Note: the PDK is modified. The flow below ran on IHP SG13G2 with a modified .lib file, in which the cells' delays, pin capacitances and power were randomly rescaled. The results are therefore not those of the original IHP SG13G2. The other PDK files (.lef, .gds, wire RC) are unchanged.

**src/rtl/alu_pkg.sv**
```systemverilog
// Shared ALU definitions: FSM state encodings, default slice geometry and
// the index-width helper used by the multi-precision add sequencer.
package alu_pkg;

    localparam logic [1:0] S_IDLE = 2'd0;
    localparam logic [1:0] S_RUN  = 2'd1;
    localparam logic [1:0] S_DONE = 2'd2;

    localparam int N_DEF     = 32;
    localparam int WORDS_DEF = 4;

    // Word-index width; a single-word operand still gets a 1-bit counter.
    function automatic int idx_width(input int words);
        return (words <= 2) ? 1 : $clog2(words);
    endfunction

endpackage

```
**src/rtl/nbit_adder_core.sv**
```systemverilog
// Purely combinational N-bit adder slice with carry-in and carry-out.
module nbit_adder_core #(
    parameter int N = 32
) (
    input  logic [N-1:0] a,
    input  logic [N-1:0] b,
    input  logic         cin,
    output logic [N-1:0] sum,
    output logic         cout
);

    assign {cout, sum} = {1'b0, a} + {1'b0, b} + {{N{1'b0}}, cin};

endmodule

```
**src/rtl/mp_add_seq.sv**
```systemverilog
// Multi-precision add sequencer: one N-bit slice, LS word first, WORDS clocks per op.
// Define ALU_SUB_EN to add the in_sub port (A - B via inverted B and carry-in 1).
module mp_add_seq
    import alu_pkg::*;
#(
    parameter int N     = N_DEF,
    parameter int WORDS = WORDS_DEF
) (
    input  logic               clk,
    input  logic               rst,
    input  logic               in_valid,
    output logic               in_ready,
    input  logic [N*WORDS-1:0] in_a,
    input  logic [N*WORDS-1:0] in_b,
    input  logic               in_cin,
`ifdef ALU_SUB_EN
    input  logic               in_sub,
`endif
    output logic               out_valid,
    input  logic               out_ready,
    output logic [N*WORDS-1:0] out_sum,
    output logic               out_cout
);

    localparam int             IW   = idx_width(WORDS);
    localparam logic [IW-1:0]  LAST = IW'(WORDS - 1);

    logic [1:0]                 state;
    logic [IW-1:0]              idx;
    logic                       carry;
    logic [WORDS-1:0][N-1:0]    a_w;
    logic [WORDS-1:0][N-1:0]    b_w;
    logic [WORDS-1:0][N-1:0]    sum_w;
    logic [N*WORDS-1:0]         b_cap;
    logic                       cin_cap;
    logic [N-1:0]               s;
    logic                       c;

    // Subtraction is A + ~B + 1; the inversion happens once at capture.
`ifdef ALU_SUB_EN
    assign b_cap   = in_sub ? ~in_b : in_b;
    assign cin_cap = in_sub ? 1'b1 : in_cin;
`else
    assign b_cap   = in_b;
    assign cin_cap = in_cin;
`endif

    nbit_adder_core #(.N(N)) u_add (
        .a    (a_w[idx]),
        .b    (b_w[idx]),
        .cin  (carry),
        .sum  (s),
        .cout (c)
    );

    assign in_ready = (state == S_IDLE);
    assign out_sum  = sum_w;

    always_ff @(posedge clk) begin
        if (rst) begin
            state     <= S_IDLE;
            idx       <= '0;
            carry     <= 1'b0;
            a_w       <= '0;
            b_w       <= '0;
            sum_w     <= '0;
            out_valid <= 1'b0;
            out_cout  <= 1'b0;
        end else begin
            case (state)
                S_IDLE: begin
                    if (in_valid) begin
                        a_w   <= in_a;
                        b_w   <= b_cap;
                        carry <= cin_cap;
                        idx   <= '0;
                        state <= S_RUN;
                    end
                end
                S_RUN: begin
                    sum_w[idx] <= s;
                    carry      <= c;
                    if (idx == LAST) begin
                        state     <= S_DONE;
                        out_valid <= 1'b1;
                        out_cout  <= c;
                    end else begin
                        idx <= idx + 1'b1;
                    end
                end
                S_DONE: begin
                    if (out_ready) begin
                        state     <= S_IDLE;
                        out_valid <= 1'b0;
                    end
                end
                default: state <= S_IDLE;
            endcase
        end
    end

endmodule

```
**config.mk**
```make
export PLATFORM = ihp-sg13g2
export DESIGN_NAME = mp_add_seq
export DESIGN_NICKNAME = d
export VERILOG_FILES = /design/src/rtl/alu_pkg.sv /design/src/rtl/nbit_adder_core.sv /design/src/rtl/mp_add_seq.sv
export SDC_FILE = /design/constraint.sdc
export NUM_CORES = 1
export LEC_CHECK = 0
export BUFFER_PORTS_ARGS = -buffer_cell sg13g2_buf_4
export CORE_MARGIN = 25
export CORE_UTILIZATION = 55
export CTS_CLUSTER_SIZE = 5
export DETAILED_ROUTE_END_ITERATION = 8
export LIB_FILES = /design/modified/sg13g2_stdcell_typ_1p20V_25C.lib
export PLACE_DENSITY = 0.8
export SYNTH_ARGS = -nofsm -noshare
export SYNTH_HDL_FRONTEND = slang
export SYNTH_SLANG_ARGS = --single-unit
```
**constraint.sdc**
```tcl
create_clock -name clk -period 2.2 [get_ports clk]
set_input_delay 0 -clock clk [delete_from_list [all_inputs] [get_ports clk]]
set_output_delay 0 -clock clk [all_outputs]
set_load 0.03 [all_outputs]
```
**ihp-sg13g2_excerpts/config.mk**
```make
# Some lines of ihp-sg13g2/config.mk
# A value set with ?= is a default, which the design's own settings replace.
export DONT_USE_CELLS += \
sg13g2_lgcp_1 \
sg13g2_sighold \
sg13g2_slgcp_1 \
sg13g2_dfrbp_2
export MIN_ROUTING_LAYER    ?= Metal2
export MAX_ROUTING_LAYER    ?= Metal5
```
**ihp-sg13g2_excerpts/tech.lef**
```lef
# Some lines of ihp-sg13g2/lef/sg13g2_tech.lef
LAYER Metal1
  TYPE ROUTING ;
  DIRECTION HORIZONTAL ;
  PITCH 0.42 ;
  WIDTH 0.16 ;
END Metal1
LAYER Metal2
  TYPE ROUTING ;
  DIRECTION VERTICAL ;
  PITCH 0.48 ;
  WIDTH 0.20 ;
END Metal2
LAYER Metal3
  TYPE ROUTING ;
  DIRECTION HORIZONTAL ;
  PITCH 0.42 ;
  WIDTH 0.20 ;
END Metal3
LAYER Metal4
  TYPE ROUTING ;
  DIRECTION VERTICAL ;
  PITCH 0.48 ;
  WIDTH 0.20 ;
END Metal4
LAYER Metal5
  TYPE ROUTING ;
  DIRECTION HORIZONTAL ;
  PITCH 0.42 ;
  WIDTH 0.20 ;
END Metal5
# Some lines of ihp-sg13g2/lef/sg13g2_stdcell.lef
SITE CoreSite
  CLASS CORE ;
  SIZE 0.48 BY 3.78 ;
END CoreSite
```
**ihp-sg13g2_excerpts/setRC.tcl**
```tcl
# Some lines of ihp-sg13g2/setRC.tcl
# Resistance in kohm and capacitance in pF, per um of wire. Final timing uses extracted values instead.
set_layer_rc -layer Metal2 -resistance 2.53519E-03 -capacitance 1.69121E-04
set_layer_rc -layer Metal3 -resistance 1.54329E-03 -capacitance 1.82832E-04
set_layer_rc -layer Metal4 -resistance 6.31424E-04 -capacitance 1.66454E-04
set_layer_rc -layer Metal5 -resistance 6.84051E-04 -capacitance 8.57431E-05
set_wire_rc -signal -resistance 2.07259E-03 -capacitance 1.73072E-04
set_wire_rc -clock -resistance 2.48603E-03 -capacitance 1.44812E-04
```
**ihp-sg13g2_excerpts/modified/cells.lib**
```liberty
/* modified .lib (not the original values) */
/* Excerpt of the modified library that the flow read. Cells: for some kinds of gate, the type with
   the most total area after synthesis of run 1. Some cells of the worst setup path after synthesis
   of run 1 are included. Delay tables are given for some arcs of that path, cut to the rows and
   columns near its slews and loads. Of an arc's conditions, only those that set its delay on the
   path are kept. The other tables are samples, cut to their first index points. Everything else is
   left out. */
/* /design/modified/sg13g2_stdcell_typ_1p20V_25C.lib (modified) */
library (sg13g2_stdcell_typ_1p20V_25C) {
  delay_model : table_lookup;
  capacitive_load_unit (1,pf);
  leakage_power_unit : "1pW";
  time_unit : "1ns";
  voltage_unit : "1V";
  nom_voltage : 1.2;
  power_lut_template (POWER_7x7ds1) {
    variable_1 : input_transition_time;
    variable_2 : total_output_net_capacitance;
  }
  lu_table_template (TIMING_DELAY_7x7ds1) {
    variable_1 : input_net_transition;
    variable_2 : total_output_net_capacitance;
  }
  power_lut_template (passive_POWER_7x1ds1) {
    variable_1 : input_transition_time;
  }
  cell (sg13g2_a21o_1) {
    area : 12.7008;
    pin (X) {
      direction : "output";
      function : "((A1*A2)+B1)";
      timing () {
        related_pin : "A1";
        timing_sense : positive_unate;
        timing_type : combinational;
        when : "!B1";
        cell_fall (TIMING_DELAY_7x7ds1) {
          index_1 ("0.0186, 0.0966");
          index_2 ("0.001, 0.0234");
          values ( \
            "0.0791469, 0.133876", \
            "0.104846, 0.160158" \
          );
        }
      }
    }
    pin (A1) {
      direction : "input";
      capacitance : 0.00358721;
      rise_capacitance : 0.00357717;
      fall_capacitance : 0.00359725;
    }
    pin (A2) {
      direction : "input";
      capacitance : 0.00370569;
      rise_capacitance : 0.00376383;
      fall_capacitance : 0.00364753;
    }
    pin (B1) {
      direction : "input";
      capacitance : 0.00347375;
      rise_capacitance : 0.00355867;
      fall_capacitance : 0.00338885;
    }
  }
  cell (sg13g2_a21oi_1) {
    area : 9.072;
    cell_leakage_power : 62.9624;
    pin (Y) {
      direction : "output";
      function : "!((A1*A2)+B1)";
      internal_power () {
        related_pin : "B1";
        rise_power (POWER_7x7ds1) {
          index_1 ("0.0186, 0.0966");
          index_2 ("0.001, 0.0234");
          values ( \
            "0.00238116, 0.00285625", \
            "0.00231805, 0.00259201" \
          );
        }
      }
    }
    pin (A1) {
      direction : "input";
      capacitance : 0.00397837;
      rise_capacitance : 0.00394141;
      fall_capacitance : 0.00401533;
    }
    pin (A2) {
      direction : "input";
      capacitance : 0.00402533;
      rise_capacitance : 0.00408648;
      fall_capacitance : 0.00396417;
    }
    pin (B1) {
      direction : "input";
      capacitance : 0.00379934;
      rise_capacitance : 0.00389242;
      fall_capacitance : 0.00370628;
    }
  }
  cell (sg13g2_a221oi_1) {
    area : 14.5152;
    pin (Y) {
      direction : "output";
      function : "!((A1*A2)+(B1*B2)+C1)";
      timing () {
        related_pin : "B2";
        timing_sense : negative_unate;
        timing_type : combinational;
        when : "(A1 * !A2 * B1 * !C1)";
        cell_rise (TIMING_DELAY_7x7ds1) {
          index_1 ("0.0186, 0.0966");
          index_2 ("0.001, 0.0234");
          values ( \
            "0.092309, 0.263934", \
            "0.11719, 0.290327" \
          );
        }
      }
    }
    pin (A1) {
      direction : "input";
      capacitance : 0.00391585;
      rise_capacitance : 0.00388245;
      fall_capacitance : 0.00394924;
    }
    pin (A2) {
      direction : "input";
      capacitance : 0.00396326;
      rise_capacitance : 0.004027;
      fall_capacitance : 0.00389953;
    }
    pin (B1) {
      direction : "input";
      capacitance : 0.00386038;
      rise_capacitance : 0.0038494;
      fall_capacitance : 0.00387136;
    }
    pin (B2) {
      direction : "input";
      capacitance : 0.00398718;
      rise_capacitance : 0.00407253;
      fall_capacitance : 0.00390184;
    }
    pin (C1) {
      direction : "input";
      capacitance : 0.00376979;
      rise_capacitance : 0.00387205;
      fall_capacitance : 0.00366753;
    }
  }
  cell (sg13g2_a22oi_1) {
    area : 10.8486;
    pin (Y) {
      direction : "output";
      function : "!((A1*A2)+(B1*B2))";
      timing () {
        related_pin : "B2";
        timing_sense : negative_unate;
        timing_type : combinational;
        when : "(A1 * !A2)";
        cell_rise (TIMING_DELAY_7x7ds1) {
          index_1 ("0.0186, 0.0966");
          index_2 ("0.001, 0.0234");
          values ( \
            "0.042034, 0.155911", \
            "0.0659777, 0.186322" \
          );
        }
      }
    }
    pin (A1) {
      direction : "input";
      capacitance : 0.00409677;
      rise_capacitance : 0.00406635;
      fall_capacitance : 0.00412718;
    }
    pin (A2) {
      direction : "input";
      capacitance : 0.00408631;
      rise_capacitance : 0.00415412;
      fall_capacitance : 0.00401852;
    }
    pin (B1) {
      direction : "input";
      capacitance : 0.00400999;
      rise_capacitance : 0.00419107;
      fall_capacitance : 0.00382892;
    }
    pin (B2) {
      direction : "input";
      capacitance : 0.00398031;
      rise_capacitance : 0.004064;
      fall_capacitance : 0.00389664;
    }
  }
  cell (sg13g2_and2_1) {
    area : 9.072;
    cell_leakage_power : 94.9509;
    pin (X) {
      direction : "output";
      function : "(A*B)";
      timing () {
        related_pin : "A";
        timing_sense : positive_unate;
        timing_type : combinational;
        cell_rise (TIMING_DELAY_7x7ds1) {
          index_1 ("0.0186, 0.0966, 0.174");
          index_2 ("0.001, 0.0234, 0.039");
          values ( \
            "0.0543639, 0.110767, 0.146604", \
            "0.0807595, 0.137961, 0.173735", \
            "0.098081, 0.15596, 0.191919" \
          );
        }
      }
    }
    pin (A) {
      direction : "input";
      capacitance : 0.00294937;
      rise_capacitance : 0.00295147;
      fall_capacitance : 0.00294726;
    }
    pin (B) {
      direction : "input";
      capacitance : 0.0029419;
      rise_capacitance : 0.00300382;
      fall_capacitance : 0.00287998;
    }
  }
  cell (sg13g2_buf_1) {
    area : 7.2576;
    cell_leakage_power : 69.4997;
    pin (X) {
      direction : "output";
      function : "A";
    }
    pin (A) {
      direction : "input";
      capacitance : 0.00294241;
      rise_capacitance : 0.00298055;
      fall_capacitance : 0.00290427;
    }
  }
  cell (sg13g2_buf_16) {
    area : 45.36;
    pin (X) {
      direction : "output";
      function : "A";
      timing () {
        related_pin : "A";
        timing_sense : positive_unate;
        timing_type : combinational;
        cell_rise (TIMING_DELAY_7x7ds1) {
          index_1 ("0.0186, 0.0966");
          index_2 ("0.001, 0.3744, 0.624");
          values ( \
            "0.0352608, 0.0818635, 0.109622", \
            "0.0589743, 0.106329, 0.134029" \
          );
        }
      }
    }
    pin (A) {
      direction : "input";
      capacitance : 0.0221649;
      rise_capacitance : 0.0225365;
      fall_capacitance : 0.0217932;
    }
  }
  cell (sg13g2_dfrbpq_1) {
    area : 48.9888;
    cell_leakage_power : 188.891;
    pin (Q) {
      direction : "output";
      function : "IQ";
      timing () {
        related_pin : "CLK";
        timing_sense : non_unate;
        timing_type : rising_edge;
        cell_rise (TIMING_DELAY_7x7ds1) {
          index_1 ("0.0186, 0.0966");
          index_2 ("0.001, 0.0234");
          values ( \
            "0.118797, 0.168383", \
            "0.147351, 0.197374" \
          );
        }
      }
    }
    pin (CLK) {
      direction : "input";
      capacitance : 0.00301895;
      rise_capacitance : 0.00323659;
      fall_capacitance : 0.00276504;
      internal_power () {
        rise_power (passive_POWER_7x1ds1) {
          index_1 ("0.0186, 0.0966, 0.174");
          values ( \
            "0.0177853, 0.0171634, 0.0172059" \
          );
        }
      }
    }
    pin (D) {
      direction : "input";
      capacitance : 0.00154739;
      rise_capacitance : 0.00153639;
      fall_capacitance : 0.00155839;
    }
    pin (RESET_B) {
      direction : "input";
      capacitance : 0.00554446;
      rise_capacitance : 0.00555528;
      fall_capacitance : 0.00553543;
    }
    ff (IQ,IQN) {
      clear : "RESET_B'";
      clocked_on : "CLK";
      next_state : "D";
    }
  }
  cell (sg13g2_inv_1) {
    area : 5.4432;
    cell_leakage_power : 28.3514;
    pin (Y) {
      direction : "output";
      function : "!(A)";
      timing () {
        related_pin : "A";
        timing_sense : negative_unate;
        timing_type : combinational;
        cell_rise (TIMING_DELAY_7x7ds1) {
          index_1 ("0.0186, 0.0966, 0.174");
          index_2 ("0.001, 0.0234");
          values ( \
            "0.0189195, 0.0781051", \
            "0.0366467, 0.117189", \
            "0.0455026, 0.148148" \
          );
        }
      }
    }
    pin (A) {
      direction : "input";
      capacitance : 0.0029248;
      rise_capacitance : 0.00297758;
      fall_capacitance : 0.00287202;
    }
  }
  cell (sg13g2_mux4_1) {
    area : 38.1024;
    cell_leakage_power : 167.391;
    pin (X) {
      direction : "output";
      function : "(A0*(!S0*!S1))+(A1*(S0*!S1))+(A2*(!S0*S1))+(A3*(S0*S1))";
      timing () {
        related_pin : "S0";
        timing_sense : negative_unate;
        timing_type : combinational;
        when : "(A2 * !A3 * S1)";
        cell_fall (TIMING_DELAY_7x7ds1) {
          index_1 ("0.0186, 0.0966");
          index_2 ("0.001, 0.0234, 0.039");
          values ( \
            "0.146126, 0.206834, 0.237004", \
            "0.175821, 0.236423, 0.266674" \
          );
        }
      }
    }
    pin (A0) {
      direction : "input";
      capacitance : 0.0035893;
      rise_capacitance : 0.00364539;
      fall_capacitance : 0.00353321;
    }
    pin (A1) {
      direction : "input";
      capacitance : 0.00356006;
      rise_capacitance : 0.00361271;
      fall_capacitance : 0.00350743;
    }
    pin (A2) {
      direction : "input";
      capacitance : 0.00358755;
      rise_capacitance : 0.00364141;
      fall_capacitance : 0.0035337;
    }
    pin (A3) {
      direction : "input";
      capacitance : 0.00366722;
      rise_capacitance : 0.00371957;
      fall_capacitance : 0.00361486;
    }
    pin (S0) {
      direction : "input";
      capacitance : 0.0106409;
      rise_capacitance : 0.0126816;
      fall_capacitance : 0.0086003;
    }
    pin (S1) {
      direction : "input";
      capacitance : 0.00647328;
      rise_capacitance : 0.00654456;
      fall_capacitance : 0.00640201;
    }
  }
  cell (sg13g2_nand2_1) {
    area : 7.2576;
    cell_leakage_power : 29.2484;
    pin (Y) {
      direction : "output";
      function : "!(A*B)";
      timing () {
        related_pin : "A";
        timing_sense : negative_unate;
        timing_type : combinational;
        cell_rise (TIMING_DELAY_7x7ds1) {
          index_1 ("0.0186, 0.0966");
          index_2 ("0.001, 0.0234, 0.039");
          values ( \
            "0.0134036, 0.0512476, 0.0767566", \
            "0.0257863, 0.0764127, 0.102832" \
          );
        }
      }
      internal_power () {
        related_pin : "B";
        rise_power (POWER_7x7ds1) {
          index_1 ("0.0186, 0.0966");
          index_2 ("0.001, 0.0234, 0.039");
          values ( \
            "0.00322249, 0.00346623, 0.00342545", \
            "0.00297048, 0.00324134, 0.00324993" \
          );
        }
      }
    }
    pin (A) {
      direction : "input";
      capacitance : 0.00279935;
      rise_capacitance : 0.00283981;
      fall_capacitance : 0.00275889;
    }
    pin (B) {
      direction : "input";
      capacitance : 0.00288878;
      rise_capacitance : 0.00300315;
      fall_capacitance : 0.00277439;
    }
  }
  cell (sg13g2_nor2_1) {
    area : 7.2576;
    cell_leakage_power : 32.3402;
    pin (Y) {
      direction : "output";
      function : "!(A+B)";
      timing () {
        related_pin : "A";
        timing_sense : negative_unate;
        timing_type : combinational;
        cell_rise (TIMING_DELAY_7x7ds1) {
          index_1 ("0.0186, 0.0966");
          index_2 ("0.001, 0.0234, 0.039");
          values ( \
            "0.0281051, 0.115854, 0.176006", \
            "0.0439591, 0.136707, 0.197061" \
          );
        }
      }
    }
    pin (A) {
      direction : "input";
      capacitance : 0.00370963;
      rise_capacitance : 0.00367486;
      fall_capacitance : 0.0037444;
    }
    pin (B) {
      direction : "input";
      capacitance : 0.00356125;
      rise_capacitance : 0.00365118;
      fall_capacitance : 0.00347131;
    }
  }
  cell (sg13g2_o21ai_1) {
    area : 9.072;
    cell_leakage_power : 59.5208;
    pin (Y) {
      direction : "output";
      function : "!((A1+A2)*B1)";
      timing () {
        related_pin : "A1";
        timing_sense : negative_unate;
        timing_type : combinational;
        cell_rise (TIMING_DELAY_7x7ds1) {
          index_1 ("0.0186, 0.0966");
          index_2 ("0.001, 0.0234");
          values ( \
            "0.0487943, 0.163248", \
            "0.0696043, 0.186903" \
          );
        }
      }
    }
    pin (A1) {
      direction : "input";
      capacitance : 0.00323669;
      rise_capacitance : 0.00332561;
      fall_capacitance : 0.00314776;
    }
    pin (A2) {
      direction : "input";
      capacitance : 0.00320698;
      rise_capacitance : 0.00338644;
      fall_capacitance : 0.00302751;
    }
    pin (B1) {
      direction : "input";
      capacitance : 0.00308124;
      rise_capacitance : 0.00316764;
      fall_capacitance : 0.00299485;
    }
  }
  cell (sg13g2_or2_1) {
    area : 9.072;
    cell_leakage_power : 67.788;
    pin (X) {
      direction : "output";
      function : "(A+B)";
      timing () {
        related_pin : "A";
        timing_sense : positive_unate;
        timing_type : combinational;
        cell_rise (TIMING_DELAY_7x7ds1) {
          index_1 ("0.0186, 0.0966");
          index_2 ("0.001, 0.0234, 0.039");
          values ( \
            "0.0479117, 0.10399, 0.140908", \
            "0.0795008, 0.136024, 0.172987" \
          );
        }
      }
    }
    pin (A) {
      direction : "input";
      capacitance : 0.00274031;
      rise_capacitance : 0.00272982;
      fall_capacitance : 0.00275079;
    }
    pin (B) {
      direction : "input";
      capacitance : 0.0025498;
      rise_capacitance : 0.00260735;
      fall_capacitance : 0.00249225;
    }
  }
  cell (sg13g2_tiehi) {
    area : 7.2576;
    cell_leakage_power : 21.4845;
    pin (L_HI) {
      direction : "output";
      function : "1";
    }
  }
  cell (sg13g2_xor2_1) {
    area : 14.5152;
    cell_leakage_power : 97.953;
    pin (X) {
      direction : "output";
      function : "(A^B)";
      timing () {
        related_pin : "B";
        timing_sense : positive_unate;
        timing_type : combinational;
        when : "!A";
        cell_rise (TIMING_DELAY_7x7ds1) {
          index_1 ("0.0966, 0.174, 0.3294");
          index_2 ("0.001, 0.0234");
          values ( \
            "0.0870643, 0.194206", \
            "0.104524, 0.211727", \
            "0.130301, 0.237768" \
          );
        }
      }
    }
    pin (A) {
      direction : "input";
      capacitance : 0.00563036;
      rise_capacitance : 0.00569738;
      fall_capacitance : 0.00556334;
    }
    pin (B) {
      direction : "input";
      capacitance : 0.0050329;
      rise_capacitance : 0.00511243;
      fall_capacitance : 0.00495336;
    }
  }
}
```
Results with the modified .lib:
[Yosys cells after proc, flatten, opt, wreduce, memory -nomap -nowiden]
Cells that the tools add are included.
Operators by class
  add/subtract/negate cells: 3
  $mul: 0
  div/mod/pow operators: 0
  $lt $le $gt $ge: 2
  eq/ne operators: 7
  shift operators: 0
  mux-type cells: 19
  bitwise gates (word level): 0
  reduce and logical (&&, ||, !) cells: 10
Operators with widths (number)
  $bmux W32 S2: 2
  $bwmux W128: 1
  $mux W32: 3
  $demux W32 S2: 1
  $add A32 B32 Y33: 1
  $add A33 B1 Y33: 1
  $mux W2: 5
  $reduce_and A3 Y1: 3
  $ne A2 B2 Y1 const B: 4
  $pmux W2 S3: 1
  $reduce_and A2 Y1: 3
  $eq A2 B2 Y1 const B: 2
  $pmux W1 S2: 2
  $pmux W2 S2: 1
  $reduce_bool A2 Y1: 2
  $lt A2 B3 Y1 const B: 1
  $mux W1: 3
  $add A2 B1 Y2 const B: 1
  $eq A2 B1 Y1 const B: 1
  $ge A2 B1 Y1 const B: 1
  $logic_not A2 Y1: 1
  $logic_and A1 B1 Y1: 1
Word-level totals
  register bits: 391
  bits in latches: 0
  RAM bits: 0
  memory bits (read-only): 0
  input bits: 261
  output and inout bits: 131
  word-level logic and storage cells: 58
  memories kept: 0

[Depth between registers and ports, before layout]
Gate-level depths: netlist of run 1.
  depth in word-level cells: 5
  mapped depth: 17
  depth with buffers taken out: 10

[By module]
Synthesis of run 1 repeated with hierarchy kept, for this count alone.
Unflattened totals
  cell total of the unflattened synthesis: 2113
  area, all modules: 38485.0 µm²
Modules (own cells, without submodules)
  mp_add_seq: instances 1, cells each 1834, area an instance 35540.4 µm², seq. area each 19154.6 µm²
  nbit_adder_core: instances 1, cells each 279, area an instance 2944.6 µm², seq. area each 0.0 µm²

[Worst setup path before layout of run 1]
OpenSTA, ideal clock, no wires.
  kind: flip-flop to flip-flop
  start: reg idx[1]
  end: reg sum_w, in the netlist out_sum[18]
  setup time: 0.095 ns
  arrival time: 1.542 ns
  data required time: 2.105 ns
  path slack: 0.563 ns
  cell stages (with the launch flop): 13
  path buffers: 2
  clock period less this slack: 1.637 ns
  cell sequence: dfrbpq_1 buf_16 buf_16 mux4_1 a21o_1 a21o_1 a21o_1 a22oi_1 a21oi_2 a21o_2 a221oi_1 xor2_1 a21oi_1
Between the ends
  word-level cells in the longest chain between the ends: 5
  elaborated cells on any way between the ends: 12
  classes of those cells: 2 x add/sub; 2 x order compare; 7 x mux; 1 x reduce/logical
RTL lines
  from (decl): RTL line mp_add_seq.sv:29  | logic [IW-1:0] idx;
  from (signal assigned): RTL line mp_add_seq.sv:88  | idx <= idx + 1'b1;
  $bmux W32 S2, or another cell as far along: RTL line mp_add_seq.sv:49  | .a (a_w[idx]),
  $mux W32 (implied by the code), or another cell as far along: RTL line mp_add_seq.sv:49
  $add A32 B32 Y33 or $mux W32 (tied branches): RTL line nbit_adder_core.sv:12, mp_add_seq.sv:81
  $add A33 B1 Y33 or $demux W32 S2 (tied branches): RTL line nbit_adder_core.sv:12, mp_add_seq.sv:81
  $bwmux W128 *: RTL line mp_add_seq.sv:81  | sum_w[idx] <= s;
  to (signal, indexed assignment): RTL line mp_add_seq.sv:81
  to (decl): RTL line mp_add_seq.sv:33  | logic [WORDS-1:0][N-1:0] sum_w;
Every way passes the cells marked *; elsewhere a longest branch is shown, timed or not. The select of a mux whose other input is x is not followed.
A chain may end at the register's enable or synchronous reset.

[Worst setup path in the final report of run 1]
  start: reg idx[1]
  end: reg sum_w, in the netlist out_sum[91]
The elaborated chain is that of the path after synthesis.

[Cells and area after synthesis of run 1, for the excerpt's cell types]
Cells by type
  dfrbpq_1: number 391, total area 19154.6 µm²
  nand2_1: number 638, total area 4630.3 µm²
  a21oi_1: number 369, total area 3347.6 µm²
  mux4_1: number 63, total area 2400.5 µm²
  buf_1: number 175, total area 1270.1 µm²
  nor2_1: number 125, total area 907.2 µm²
  o21ai_1: number 76, total area 689.5 µm²
  xor2_1: number 35, total area 508.0 µm²
  a21o_1: number 16, total area 203.2 µm²
  and2_1: number 22, total area 199.6 µm²
  or2_1: number 17, total area 154.2 µm²
  buf_16: number 3, total area 136.1 µm²
  a221oi_1: number 8, total area 116.1 µm²
  a22oi_1: number 9, total area 97.6 µm²
  inv_1: number 14, total area 76.2 µm²
  tiehi: number 1, total area 7.3 µm²
  types not in the excerpt (19): number 215, total area 2438.6 µm²
  total: number 2177, total area 36336.6 µm²

[Cell delays on the worst setup path before layout of run 1]
OpenSTA, ideal clock, no wires.
Launch
  kind: flip-flop to flip-flop
  launch clock arrival: 0.0000 ns
Arc by arc
  dfrbpq_1: timing arc CLK to Q, transitions rise to rise, input slew 0.0000 ns, output load 0.0225 pF, cell delay 0.1596 ns, arrival at the output 0.1596 ns
  buf_16: timing arc A to X, transitions rise to rise, input slew 0.0759 ns, output load 0.1276 pF, cell delay 0.0687 ns, arrival at the output 0.2282 ns
  buf_16: timing arc A to X, transitions rise to rise, input slew 0.0298 ns, output load 0.1023 pF, cell delay 0.0513 ns, arrival at the output 0.2796 ns
  mux4_1: timing arc S0 to X, transitions rise to fall, input slew 0.0249 ns, output load 0.0156 pF, cell delay 0.1882 ns, arrival at the output 0.4678 ns
  a21o_1: timing arc B1 to X, transitions fall to fall, input slew 0.0579 ns, output load 0.0117 pF, cell delay 0.1181 ns, arrival at the output 0.5859 ns
  a21o_1: timing arc A1 to X, transitions fall to fall, input slew 0.0454 ns, output load 0.0034 pF, cell delay 0.0938 ns, arrival at the output 0.6797 ns
  a21o_1: timing arc B1 to X, transitions fall to fall, input slew 0.0249 ns, output load 0.0094 pF, cell delay 0.1006 ns, arrival at the output 0.7803 ns
  a22oi_1: timing arc B2 to Y, transitions fall to rise, input slew 0.0398 ns, output load 0.0231 pF, cell delay 0.1624 ns, arrival at the output 0.9427 ns
  a21oi_2: timing arc A2 to Y, transitions rise to fall, input slew 0.1968 ns, output load 0.0094 pF, cell delay 0.0974 ns, arrival at the output 1.0401 ns
  a21o_2: timing arc A2 to X, transitions fall to fall, input slew 0.0578 ns, output load 0.0115 pF, cell delay 0.1372 ns, arrival at the output 1.1773 ns
  a221oi_1: timing arc B2 to Y, transitions fall to rise, input slew 0.0376 ns, output load 0.0051 pF, cell delay 0.1300 ns, arrival at the output 1.3073 ns
  xor2_1: timing arc B to X, transitions rise to rise, input slew 0.1150 ns, output load 0.0159 pF, cell delay 0.1625 ns, arrival at the output 1.4698 ns
  a21oi_1: timing arc A2 to Y, transitions rise to fall, input slew 0.1319 ns, output load 0.0016 pF, cell delay 0.0721 ns, arrival at the output 1.5420 ns
End of the path
  arrival time: 1.5420 ns
  data required time: 2.1053 ns
  path slack: 0.5633 ns

Results with the modified .lib:
==> summary.txt, run 1 <==
Synth
  – Main area contributors after synthesis: dfrbpq_1 (53%), nand2_1 (13%), a21oi_1 (9.2%)
  – Post-Synthesis Cells: around 2200
  – Synth top area share: a little over half
  – Warnings, synthesis: 1
  – Main synth FF type: dfrbpq_1
  – Register bit count reported by yosys: between 300 and 400
  – Distinct cells, synth: 35
  – Synth area leader: dfrbpq_1
  – Post-synthesis sequential area ratio: between 50 and 60%
  – Mean Syn Cell Area: approximately 17 um^2
  – Post-Syn Area: about 36000 um^2

STA
  – Hold Vio Cnt, Final: 0
  – Unrepaired setup endpoints after global routing: no
  – Aggregate negative setup slack: 0 ns
  – Slew of the pin with the lowest slew margin: 0.449 ns
  – Rel. slew slack: between 80 and 90%
  – WHS: 0.0974 ns
  – Final setup fails: 0
  – Max-slew violations: 0
  – Fmax: 480 MHz
  – Tmin final: approximately 2.1 ns
  – Max-fanout violation count: 1
  – Final Cycle Share: a little over nine tenths
  – Worst Skew: 0.0111 ns

Routing
  – DRC Markers: 0
  – DR vias/cell: between 6 and 7
  – 1st-iter DRT viols: roughly 2000
  – WL/cell: around 35 um
  – Routed wire length: ~120 mm
  – Via count: 21100
  – Post-detailed-route count of antenna-violating nets: 0
  – Drt pass-1 iters: 5

Setup path
  – CP endpoint: out_sum[91]
  – Worst path arrival time: 2.25 ns
  – R2R Path End: out_sum[91]
  – Reg2reg path depth: 11
  – Crit end category: flop
  – Setup crit start: idx[1]
  – R2R setup slack: between 0.1 and 0.15 ns
  – Crit path kind: reg2reg
  – Crit-path max FO: 7
  – Critical Path Source Type: flop
  – Req. time, crit path: ~2.4 ns
  – Reg2reg start: idx[1]

Layout
  – Most common cell after layout, fill and taps aside: nand2_1
  – Most frequent cells in the layout: nand2_1 (638), buf_4 (396), dfrbpq_1 (391), tiehi (391), a21oi_1 (369)
  – Area grow syn2layout: 47.8%
  – Final nets: approximately 3600
  – ANT cells: 0
  – Share of layout cells above drive strength 1: 15.3%

Pwr
  – VDD IR-drop max: roughly 21000 uV
  – P_leak: 574 nW
  – PD cells: about 600 nW/um^2

Clock tree
  – Clock tree buffer depth: 3
  – Clock tree from TritonCTS: built
  – Clock Latency Late Sink: around 0.27 ns
  – H-tree levels: 4
  – Clock slew at reported path FFs: roughly 0.010 ns
  – CTS Root Cell: buf_8
  – Cts bufs inserted: 96
  – Clock sinks: approximately 390

Status
  – Run status: finished, violations left
  – Violations in the final reports: max-fanout violations

Die
  – Die ar.: approximately 94000 um^2
  – Die height: 307 um
  – Die width: 307 um
  – Starting Density: ~56%
  – I/O pin count: about 390
  – Core area: roughly 65000 um^2
  – Tap cells: 0
  – Std cell rows: 67

Placement
  – HPWL after DPL: approximately 76 mm
  – Number of port buffers: 391
  – Gpl congestion: just under 0.6

GRT
  – Tot GR Track Use: approximately 16%
  – Total gr overflow: 0
  – Vias in the first global route: approximately 20000
  – Initial antenna violation count: 0
  – Pin count of the biggest net entering global routing: 17
  – Global-route wire length before repair: roughly 170 mm

Job
  – Number of max-cap violations: 0

Min path
  – Min-delay worst type: in2reg
==> critical path, cell delays in order, from the launching register on <==
cell	delay (ns)
dfrbpq_1	0.26
buf_1	0.19
mux4_1	0.26
or2_1	0.12
a21oi_1	0.13
a21oi_1	0.11
o21ai_1	0.10
nand4_1	0.16
a21o_1	0.18
a21oi_2	0.16
xnor2_1	0.21
a21oi_1	0.10
==> cell type report <==
type / instances / area (um^2)
sequential: 391 / 19200
inverter: 14 / 76.2
multi-input combinational: 1579 / 15500
fill: 2154 / 11200
clock buffer: 99 / 4410
tie: 391 / 2840
timing repair buffer: 884 / 11800
==> power breakdown <==
part / internal, W / total [W] / switching, W
Sequential: 0.0162 / 0.0164 / 0.000169
Combinational: 0.00146 / 0.00269 / 0.00122
Clock: 0.00974 / 0.0129 / 0.00315
Total: 0.0274 / 0.0320 / 0.00454
==> state kept, by name, indices dropped and copies added, names as in the netlist <==
name and count:
out_sum 128, b_w 128, out_valid 1, carry 1, a_w 128, state 2, out_cout 1, idx 2
==> cell families (layout without fill, tap and decap cells) <==
group / Yosys count / in the layout / synth area share, %
mux: 70 / 70 / 6.96
xor+xnor: 59 / 59 / 2.36
flops: 391 / 391 / 52.7
simple gates: 967 / 967 / 20.8
compound gates: 483 / 483 / 12.5
other cells: 1 / 391 / 0.0200
buf+inv: 206 / 997 / 4.72
==> metal layers <==
layer,GRT usage (%),vias to the layer above,wire length (um)
Metal4,2.89,14,11600
Metal1,-,9724,-
Metal2,40.8,10100,59000
Metal3,21.5,1249,45300
Metal5,0,-,83
==> through the flow <==
stage / utilization [%] / instances / instance area (um^2) / total power [W] / setup slack (ns)
after floorplan: - / 2567 / 39200 / 0.0177 / 0.563
after global placement: 69.2 / 2989 / 44900 / 0.0185 / 0.195
after detailed placement: 69.2 / 2989 / 44900 / 0.0185 / 0.106
after CTS: 82.6 / 3353 / 53700 / 0.0316 / 0.0971
after global routing: 82.7 / 3358 / 53700 / 0.0324 / 0.000579
final: 82.7 / 3358 / 53700 / 0.0320 / 0.119
==> timing repair <==
action,in CTS,in global routing
hold buffers,265,0
resized for setup,0,1
endpoints found under the setup margin,0,22
hold endpoints to repair,272,0
setup buffers,0,5
==> worst min-delay path by stage <==
stage	startpoint	end	slack (ns)	cells after the start
floorplan	in_a[50]	a_w[50]	0.08	2
global placement	in_a[111]	a_w[111]	0.12	3
detailed placement	in_b[53]	b_w[53]	0.12	3
CTS	in_a[66]	a_w[66]	0.06	4
global route	in_b[125]	b_w[125]	0.06	4
finish	in_b[120]	b_w[120]	0.1	4
==> synthesized netlist by cell type, types with 6 or more instances <==
cell,count
a21o_1,16
a21oi_1,369
a221oi_1,8
a22oi_1,9
and2_1,22
and3_1,13
and4_1,6
buf_1,175
buf_4,6
dfrbpq_1,391
inv_1,14
mux2_1,7
mux4_1,63
nand2_1,638
nand2b_1,11
nand3_1,32
nand4_1,8
nor2_1,125
nor3_1,74
nor4_1,7
o21ai_1,76
or2_1,17
xnor2_1,24
xor2_1,35
No activity file was read; power rests on OpenSTA's default activity.
==> inputs of run 2 (changes only) <==
--- a/config.mk
+++ b/config.mk
@@ -7,11 +7,11 @@
 export LEC_CHECK = 0
 export BUFFER_PORTS_ARGS = -buffer_cell sg13g2_buf_4
 export CORE_MARGIN = 25
-export CORE_UTILIZATION = 55
+export CORE_UTILIZATION = 61
 export CTS_CLUSTER_SIZE = 5
 export DETAILED_ROUTE_END_ITERATION = 8
 export LIB_FILES = /design/modified/sg13g2_stdcell_typ_1p20V_25C.lib
-export PLACE_DENSITY = 0.8
+export PLACE_DENSITY = 0.88
 export SYNTH_ARGS = -nofsm -noshare
 export SYNTH_HDL_FRONTEND = slang
 export SYNTH_SLANG_ARGS = --single-unit
==> constraint.sdc (replaced) <==
create_clock -name clk -period 2.6 [get_ports clk]
set_input_delay 0 -clock clk [delete_from_list [all_inputs] [get_ports clk]]
set_output_delay 0 -clock clk [all_outputs]
set_load 0.03 [all_outputs]
Results with the modified .lib:
==> run 2 against run 1 <==
- the flow still finishes with violations (max-fanout violations)
- critical endpoint is now out_sum[25]
- setup slack worse by 0.038 ns
- highest routed layer unchanged
- global-route usage up 4.8 points
- first-iteration DRC count up 41%
==> summary.txt, run 2 (synthesis results as in run 1) <==
GRT
  – Global-route wire length before repair: 195 mm (was 167 mm)
  – Pin count of the biggest net entering global routing: 17 (unchanged)
  – Tot GR Track Use: 20.6% (was 15.7%)
  – Initial antenna violation count: 0 (unchanged)
  – Total gr overflow: 0 (unchanged)
  – Vias in the first global route: 22300 (was 20500)

Die
  – Die height: 294 um (was 307 um)
  – I/O pin count: 392 (unchanged)
  – Die ar.: 86500 um^2 (was 94300 um^2)
  – Starting Density: 61.7% (was 56.0%)
  – Tap cells: 0 (unchanged)
  – Std cell rows: 64 (was 67)
  – Core area: 58900 um^2 (was 64900 um^2)
  – Die width: 294 um (was 307 um)

Status
  – Violations in the final reports: max-fanout violations (unchanged)
  – Run status: finished, violations left (unchanged)

Setup path
  – Crit end category: flop (unchanged)
  – Reg2reg path depth: 12 (was 11)
  – R2R Path End: out_sum[25] (was out_sum[91])
  – Reg2reg start: idx[0] (was idx[1])
  – Worst path arrival time: 2.69 ns (was 2.25 ns)
  – Setup crit start: idx[0] (was idx[1])
  – CP max stage cell: mux4_1 (was dfrbpq_1)
  – R2R setup slack: 0.08 ns (was 0.12 ns)
  – Max incr delay on CP: 0.34 ns (was 0.26 ns)
  – Critical Path Source Type: flop (unchanged)
  – CP Cell Sequence: buf_2 -> buf_2 -> buf_1 -> mux4_1 -> a21o_1 -> a221oi_1 -> o21ai_1 -> a21oi_1 -> o21ai_1 -> a22oi_1 -> xor2_1 -> a21oi_1 (was buf_1 -> mux4_1 -> or2_1 -> a21oi_1 -> a21oi_1 -> o21ai_1 -> nand4_1 -> a21o_1 -> a21oi_2 -> xnor2_1 -> a21oi_1)
  – Crit-path max FO: 8 (was 7)
  – Req. time, crit path: 2.77 ns (was 2.36 ns)
  – Crit path kind: reg2reg (unchanged)

Placement
  – Number of port buffers: 391 (unchanged)
  – Dpl cells: 2980 (was 2989)
  – HPWL after DPL: 76.2 mm (was 76.0 mm)
  – Gpl congestion: 0.588 (was 0.581)
  – Setup WS pre-CTS: 0.312 ns (was 0.106 ns)

Routing
  – Metal4 wire len: 26.1 mm (was 11.6 mm)
  – Drt pass-1 iters: 5 (unchanged)
  – Routed wire length: 139 mm (was 116 mm)
  – Post-detailed-route count of antenna-violating nets: 0 (unchanged)
  – 1st-iter DRT viols: 2843 (was 2011)
  – Metal3 routed WL: 50.9 mm (was 45.3 mm)
  – Metal2 WL: 61.3 mm (was 59.0 mm)
  – DRC Markers: 0 (unchanged)
  – Top layer in use: Metal5 (unchanged)
  – WL/cell: 41.7 um (was 34.5 um)
  – Via count: 23700 (was 21100)
  – DR vias/cell: 7.10 (was 6.29)

Clock tree
  – Clock tree buffer depth: 3 (unchanged)
  – H-tree levels: 4 (unchanged)
  – Cts bufs inserted: 96 (unchanged)
  – Clock Latency Late Sink: 0.27 ns (about the same)
  – Clock sinks: 391 (unchanged)
  – Cts repair resizes: 0 (unchanged)
  – CTS Root Cell: buf_8 (unchanged)
  – Clock slew at reported path FFs: 0.02 ns (was 0.01 ns)
  – Clock tree from TritonCTS: built (unchanged)

STA
  – Worst setup margin: 0.0805 ns (was 0.119 ns)
  – Tmin final: 2.52 ns (was 2.08 ns)
  – Hold Vio Cnt, Final: 0 (unchanged)
  – Aggregate negative setup slack: 0 ns (unchanged)
  – Worst Skew: 0.0122 ns (was 0.0111 ns)
  – Final Cycle Share: 96.9% (was 94.6%)
  – Max-slew violations: 0 (unchanged)
  – Final setup fails: 0 (unchanged)
  – Unrepaired setup endpoints after global routing: no (unchanged)
  – Slew of the pin with the lowest slew margin: 0.419 ns (was 0.449 ns)
  – Max-fanout violation count: 1 (unchanged)
  – Fmax: 397 MHz (was 480 MHz)
  – Rel. slew slack: 83.3% (was 82.1%)
  – WHS: 0.0988 ns (was 0.0974 ns)

Layout
  – Post-Layout Cell Count: 3343 (was 3358)
  – Share of layout cells above drive strength 1: 15.0% (was 15.3%)
  – Most common cell after layout, fill and taps aside: nand2_1 (unchanged)
  – ANT cells: 0 (unchanged)
  – Area grow syn2layout: 47.2% (was 47.8%)
  – Most frequent cells in the layout: nand2_1 (638), buf_4 (392), dfrbpq_1 (391), tiehi (391), a21oi_1 (369) (was nand2_1 (638), buf_4 (396), dfrbpq_1 (391), tiehi (391), a21oi_1 (369))
  – Final nets: 3603 (was 3618)

Min path
  – Worst Hold End: out_sum[52] (was b_w[120])
  – Worst Hold Launch: rst (was in_b[120])
  – Hold Path Depth: 3 (was 4)
  – Min-delay worst type: in2reg (unchanged)

Pwr
  – VDD IR-drop max: 27500 uV (was 21100 uV)
  – P_leak: 472 nW (was 574 nW)
  – PD cells: 511 nW/um^2 (was 595 nW/um^2)
  – Total Power: 0.0273 W (was 0.0320 W)

Job
  – Number of max-cap violations: 0 (unchanged)
-- run 2: cell count changes in the layout (fill, tap and decap cells not counted), sizes merged --
| cell | previous run | this run |
|---|---|---|
| dlygate4sd3 | 265 | 262 |
| buf | 718 | 706 |
-- run 2: power breakdown --
group	internal, W	switching [W]
registers	0.0137	0.000166
clock network	0.00825	0.00280
logic	0.00123	0.00116
-- run 2: worst max-delay path: cells and delay by family, from the launching register on --
kind	cells	cell delay [ns]
buffers and inverters	3	0.55
DFF	1	0.24
AOI/OAI and AO/OA	7	1.02
muxes	1	0.34
xor gates and xnor gates	1	0.26
-- run 2: area by class of cell --
class	instances	area, um^2
fillers	1234	5380
multi-input cells	1579	15500
clock buffers	99	4410
repair buffers	869	11600
tie cells	391	2840
flip-flops and latches	391	19200
inverters	14	76.2
-- run 2: worst max path at each step --
stage and endpoint:
5_1_grt out_sum[59], 3_3_place_gp out_sum[27], 6_report out_sum[25], 3_5_place_dp out_sum[92], 4_1_cts out_sum[59], 2_1_floorplan out_sum[18]
-- run 2: through the flow --
step	instance area [um^2]	util [%]
after global placement	44800	76.0
after floorplan	39200	-
final	53500	90.9
after CTS	53500	90.8
after global routing	53500	90.9
after detailed placement	44800	76.0
-- run 2: routing by layer --
layer	GRT usage, %	vias up
Metal2	51.3	11400
Metal1	-	9696
Metal3	26.2	2587
Metal4	7.90	103
Metal5	0.281	-
-- run 2: timing repair --
action                                  in CTS  in global routing
hold buffers                               262                  0
endpoints found under the setup margin       0                  1
setup buffers                                0                  2
endpoints found under the hold margin      278                  0
==> inputs of run 3 (changes only) <==
--- a/config.mk
+++ b/config.mk
@@ -12,6 +12,7 @@
 export DETAILED_ROUTE_END_ITERATION = 8
 export LIB_FILES = /design/modified/sg13g2_stdcell_typ_1p20V_25C.lib
 export PLACE_DENSITY = 0.88
+export SETUP_SLACK_MARGIN = 0.1
 export SYNTH_ARGS = -nofsm -noshare
 export SYNTH_HDL_FRONTEND = slang
 export SYNTH_SLANG_ARGS = --single-unit
Results with the modified .lib:
==> run 3 against run 2 <==
- the run still ends with max-fanout violations unresolved
- final area grew 0.13%
- flip-flop and latch count is the same
- register-to-register slack gained 0.04 ns
- die area is the same
- sequential power is essentially flat
- critical endpoint is now out_sum[117]
- largest cell class unchanged
- largest power group unchanged
==> summary.txt, run 3 (synthesis results as in run 1) <==
Status
  – Run status: finished, violations left (unchanged)
  – Violations in the final reports: max-fanout violations (unchanged)

Pwr
  – PD cells: 513 nW/um^2 (was 511 nW/um^2)
  – VDD IR-drop max: 15100 uV (was 27500 uV)
  – P_leak: 470 nW (was 472 nW)
  – Total Power: 0.0275 W (was 0.0273 W)

STA
  – Final setup fails: 0 (unchanged)
  – Unrepaired setup endpoints after global routing: no (unchanged)
  – Max-slew violations: 0 (unchanged)
  – Aggregate negative setup slack: 0 ns (unchanged)
  – Rel. slew slack: 82.0% (was 83.3%)
  – Hold Vio Cnt, Final: 0 (unchanged)
  – Max-fanout violation count: 1 (unchanged)
  – Worst Skew: 0.0129 ns (was 0.0122 ns)
  – Fmax: 403 MHz (was 397 MHz)
  – Final Cycle Share: 95.3% (was 96.9%)
  – Tmin final: 2.48 ns (was 2.52 ns)
  – Slew of the pin with the lowest slew margin: 0.451 ns (was 0.419 ns)

GRT
  – Pin count of the biggest net entering global routing: 17 (unchanged)
  – Vias in the first global route: 22300 (unchanged)
  – Global-route wire length before repair: 195 mm (unchanged)
  – Tot GR Track Use: 20.6% (unchanged)
  – Initial antenna violation count: 0 (unchanged)
  – Total gr overflow: 0 (unchanged)

Clock tree
  – Clock sinks: 391 (unchanged)
  – CTS Root Cell: buf_8 (unchanged)
  – Clock Latency Late Sink: 0.27 ns (about the same)
  – Cts bufs inserted: 96 (unchanged)
  – Clock slew at reported path FFs: 0.02 ns (about the same)
  – Clock tree buffer depth: 3 (unchanged)
  – H-tree levels: 4 (unchanged)
  – Clock tree from TritonCTS: built (unchanged)

Setup path
  – CP max stage cell: a221oi_1 (was mux4_1)
  – Reg2reg path depth: 12 (unchanged)
  – CP Cell Sequence: buf_1 -> buf_1 -> mux4_1 -> and3_1 -> or2_1 -> a221oi_1 -> nand3b_1 -> nand4_1 -> a21oi_1 -> a21o_1 -> nand4_1 -> o21ai_1 (was buf_2 -> buf_2 -> buf_1 -> mux4_1 -> a21o_1 -> a221oi_1 -> o21ai_1 -> a21oi_1 -> o21ai_1 -> a22oi_1 -> xor2_1 -> a21oi_1)
  – Worst path arrival time: 2.65 ns (was 2.69 ns)
  – Critical Path Source Type: flop (unchanged)
  – Crit end category: flop (unchanged)
  – Crit-path max FO: 8 (unchanged)
  – Max incr delay on CP: 0.39 ns (was 0.34 ns)
  – Critical path buffers and inverters: 2 (was 3)
  – Req. time, crit path: 2.77 ns (about the same)
  – CP endpoint: out_sum[117] (was out_sum[25])
  – CP top delay family: compound AO/OA/AOI/OAI gates (unchanged)
  – Crit path kind: reg2reg (unchanged)
  – R2R setup slack: 0.12 ns (was 0.08 ns)
  – Reg2reg start: idx[0] (unchanged)
  – Setup crit start: idx[0] (unchanged)
  – R2R Path End: out_sum[117] (was out_sum[25])
  – Critical path depth in cells: 12 (unchanged)

Placement
  – Number of port buffers: 391 (unchanged)
  – Gpl congestion: 0.588 (unchanged)
  – HPWL after DPL: 76.2 mm (unchanged)

Min path
  – Hold Path Depth: 3 (unchanged)
  – Min-delay worst type: in2reg (unchanged)

Routing
  – Metal3 routed WL: 53.6 mm (was 50.9 mm)
  – WL/cell: 44.3 um (was 41.7 um)
  – Drt pass-1 iters: 5 (unchanged)
  – Via count: 24500 (was 23700)
  – 1st-iter DRT viols: 3351 (was 2843)
  – Routed wire length: 148 mm (was 139 mm)
  – Top layer in use: Metal5 (unchanged)
  – DR vias/cell: 7.33 (was 7.10)
  – Metal4 wire len: 31.2 mm (was 26.1 mm)
  – Post-detailed-route count of antenna-violating nets: 0 (unchanged)
  – Metal2 WL: 62.3 mm (was 61.3 mm)
  – DRC Markers: 0 (unchanged)

Die
  – Die width: 294 um (unchanged)
  – Starting Density: 61.7% (unchanged)
  – Tap cells: 0 (unchanged)
  – Die ar.: 86500 um^2 (unchanged)
  – I/O pin count: 392 (unchanged)
  – Die height: 294 um (unchanged)
  – Core area: 58900 um^2 (unchanged)
  – Std cell rows: 64 (unchanged)

Layout
  – Area grow syn2layout: 47.4% (was 47.2%)
  – ANT cells: 0 (unchanged)
  – Most common cell after layout, fill and taps aside: nand2_1 (unchanged)
  – Final nets: 3610 (was 3603)
  – Fill cell count: 1236 (was 1234)
  – Share of layout cells above drive strength 1: 15.2% (was 15.0%)
  – Most frequent cells in the layout: nand2_1 (638), buf_4 (393), dfrbpq_1 (391), tiehi (391), a21oi_1 (369) (was nand2_1 (638), buf_4 (392), dfrbpq_1 (391), tiehi (391), a21oi_1 (369))

Job
  – Number of max-cap violations: 0 (unchanged)
## run 3: cell types whose count changed in the layout (fill, tap and decap cells not counted)
cell and delta:
buf_2 +6, buf_4 +1
## run 3: power breakdown
group          internal [W]  switching, W
clock network       0.00825       0.00287
logic               0.00124       0.00121
registers            0.0137      0.000174
total                0.0232       0.00426
## run 3: layout make-up
type                    instances  area, um^2  area share, %
flip-flops and latches        391       19200           35.8
clock buffers                  99        4410           8.23
repair buffers                876       11600           21.7
multi-input cells            1579       15500           28.9
tie cells                     391        2840           5.30
inverters                      14        76.2          0.142
## run 3: routing by layer
metal	global-route usage, %	up-vias
Metal3	26.2	3120
Metal5	0.281	-
Metal2	51.3	11500
Metal4	7.90	171
Metal1	-	9713
## run 3: worst min-delay path by stage
stage              start           to  slack, ns
6_report             rst  out_sum[52]        0.1
5_1_grt        in_b[120]     b_w[120]       0.07
4_1_cts         in_b[68]      b_w[68]       0.05
3_5_place_dp         rst  out_sum[20]       0.12
3_3_place_gp         rst  out_sum[20]       0.12
2_1_floorplan   in_a[50]      a_w[50]       0.08
## run 3: repair_timing
item / in CTS / in global routing
hold buffers: 262 / 0
endpoints found under the setup margin: 0 / 24
setup buffers: 0 / 9
endpoints found under the hold margin: 278 / 0
gates resized for setup: 0 / 1
## run 3: stage by stage
step / util, % / cell area (um^2) / setup WS [ns] / cells / hold WS, ns
global placement: 76.0 / 44800 / 0.429 / 2980 / 0.115
finish: 91.0 / 53600 / 0.121 / 3350 / 0.0990
CTS: 90.8 / 53500 / 0.200 / 3341 / 0.0462
detailed placement: 76.0 / 44800 / 0.312 / 2980 / 0.116
floorplan: - / 39200 / 0.963 / 2567 / 0.0790
global route: 91.0 / 53600 / 0.0857 / 3350 / 0.0666
## run 3: worst min-delay path: stages
cell	delay (ns)
dlygate4sd3_1	0.23
buf_4	0.08
a21oi_1	0.03
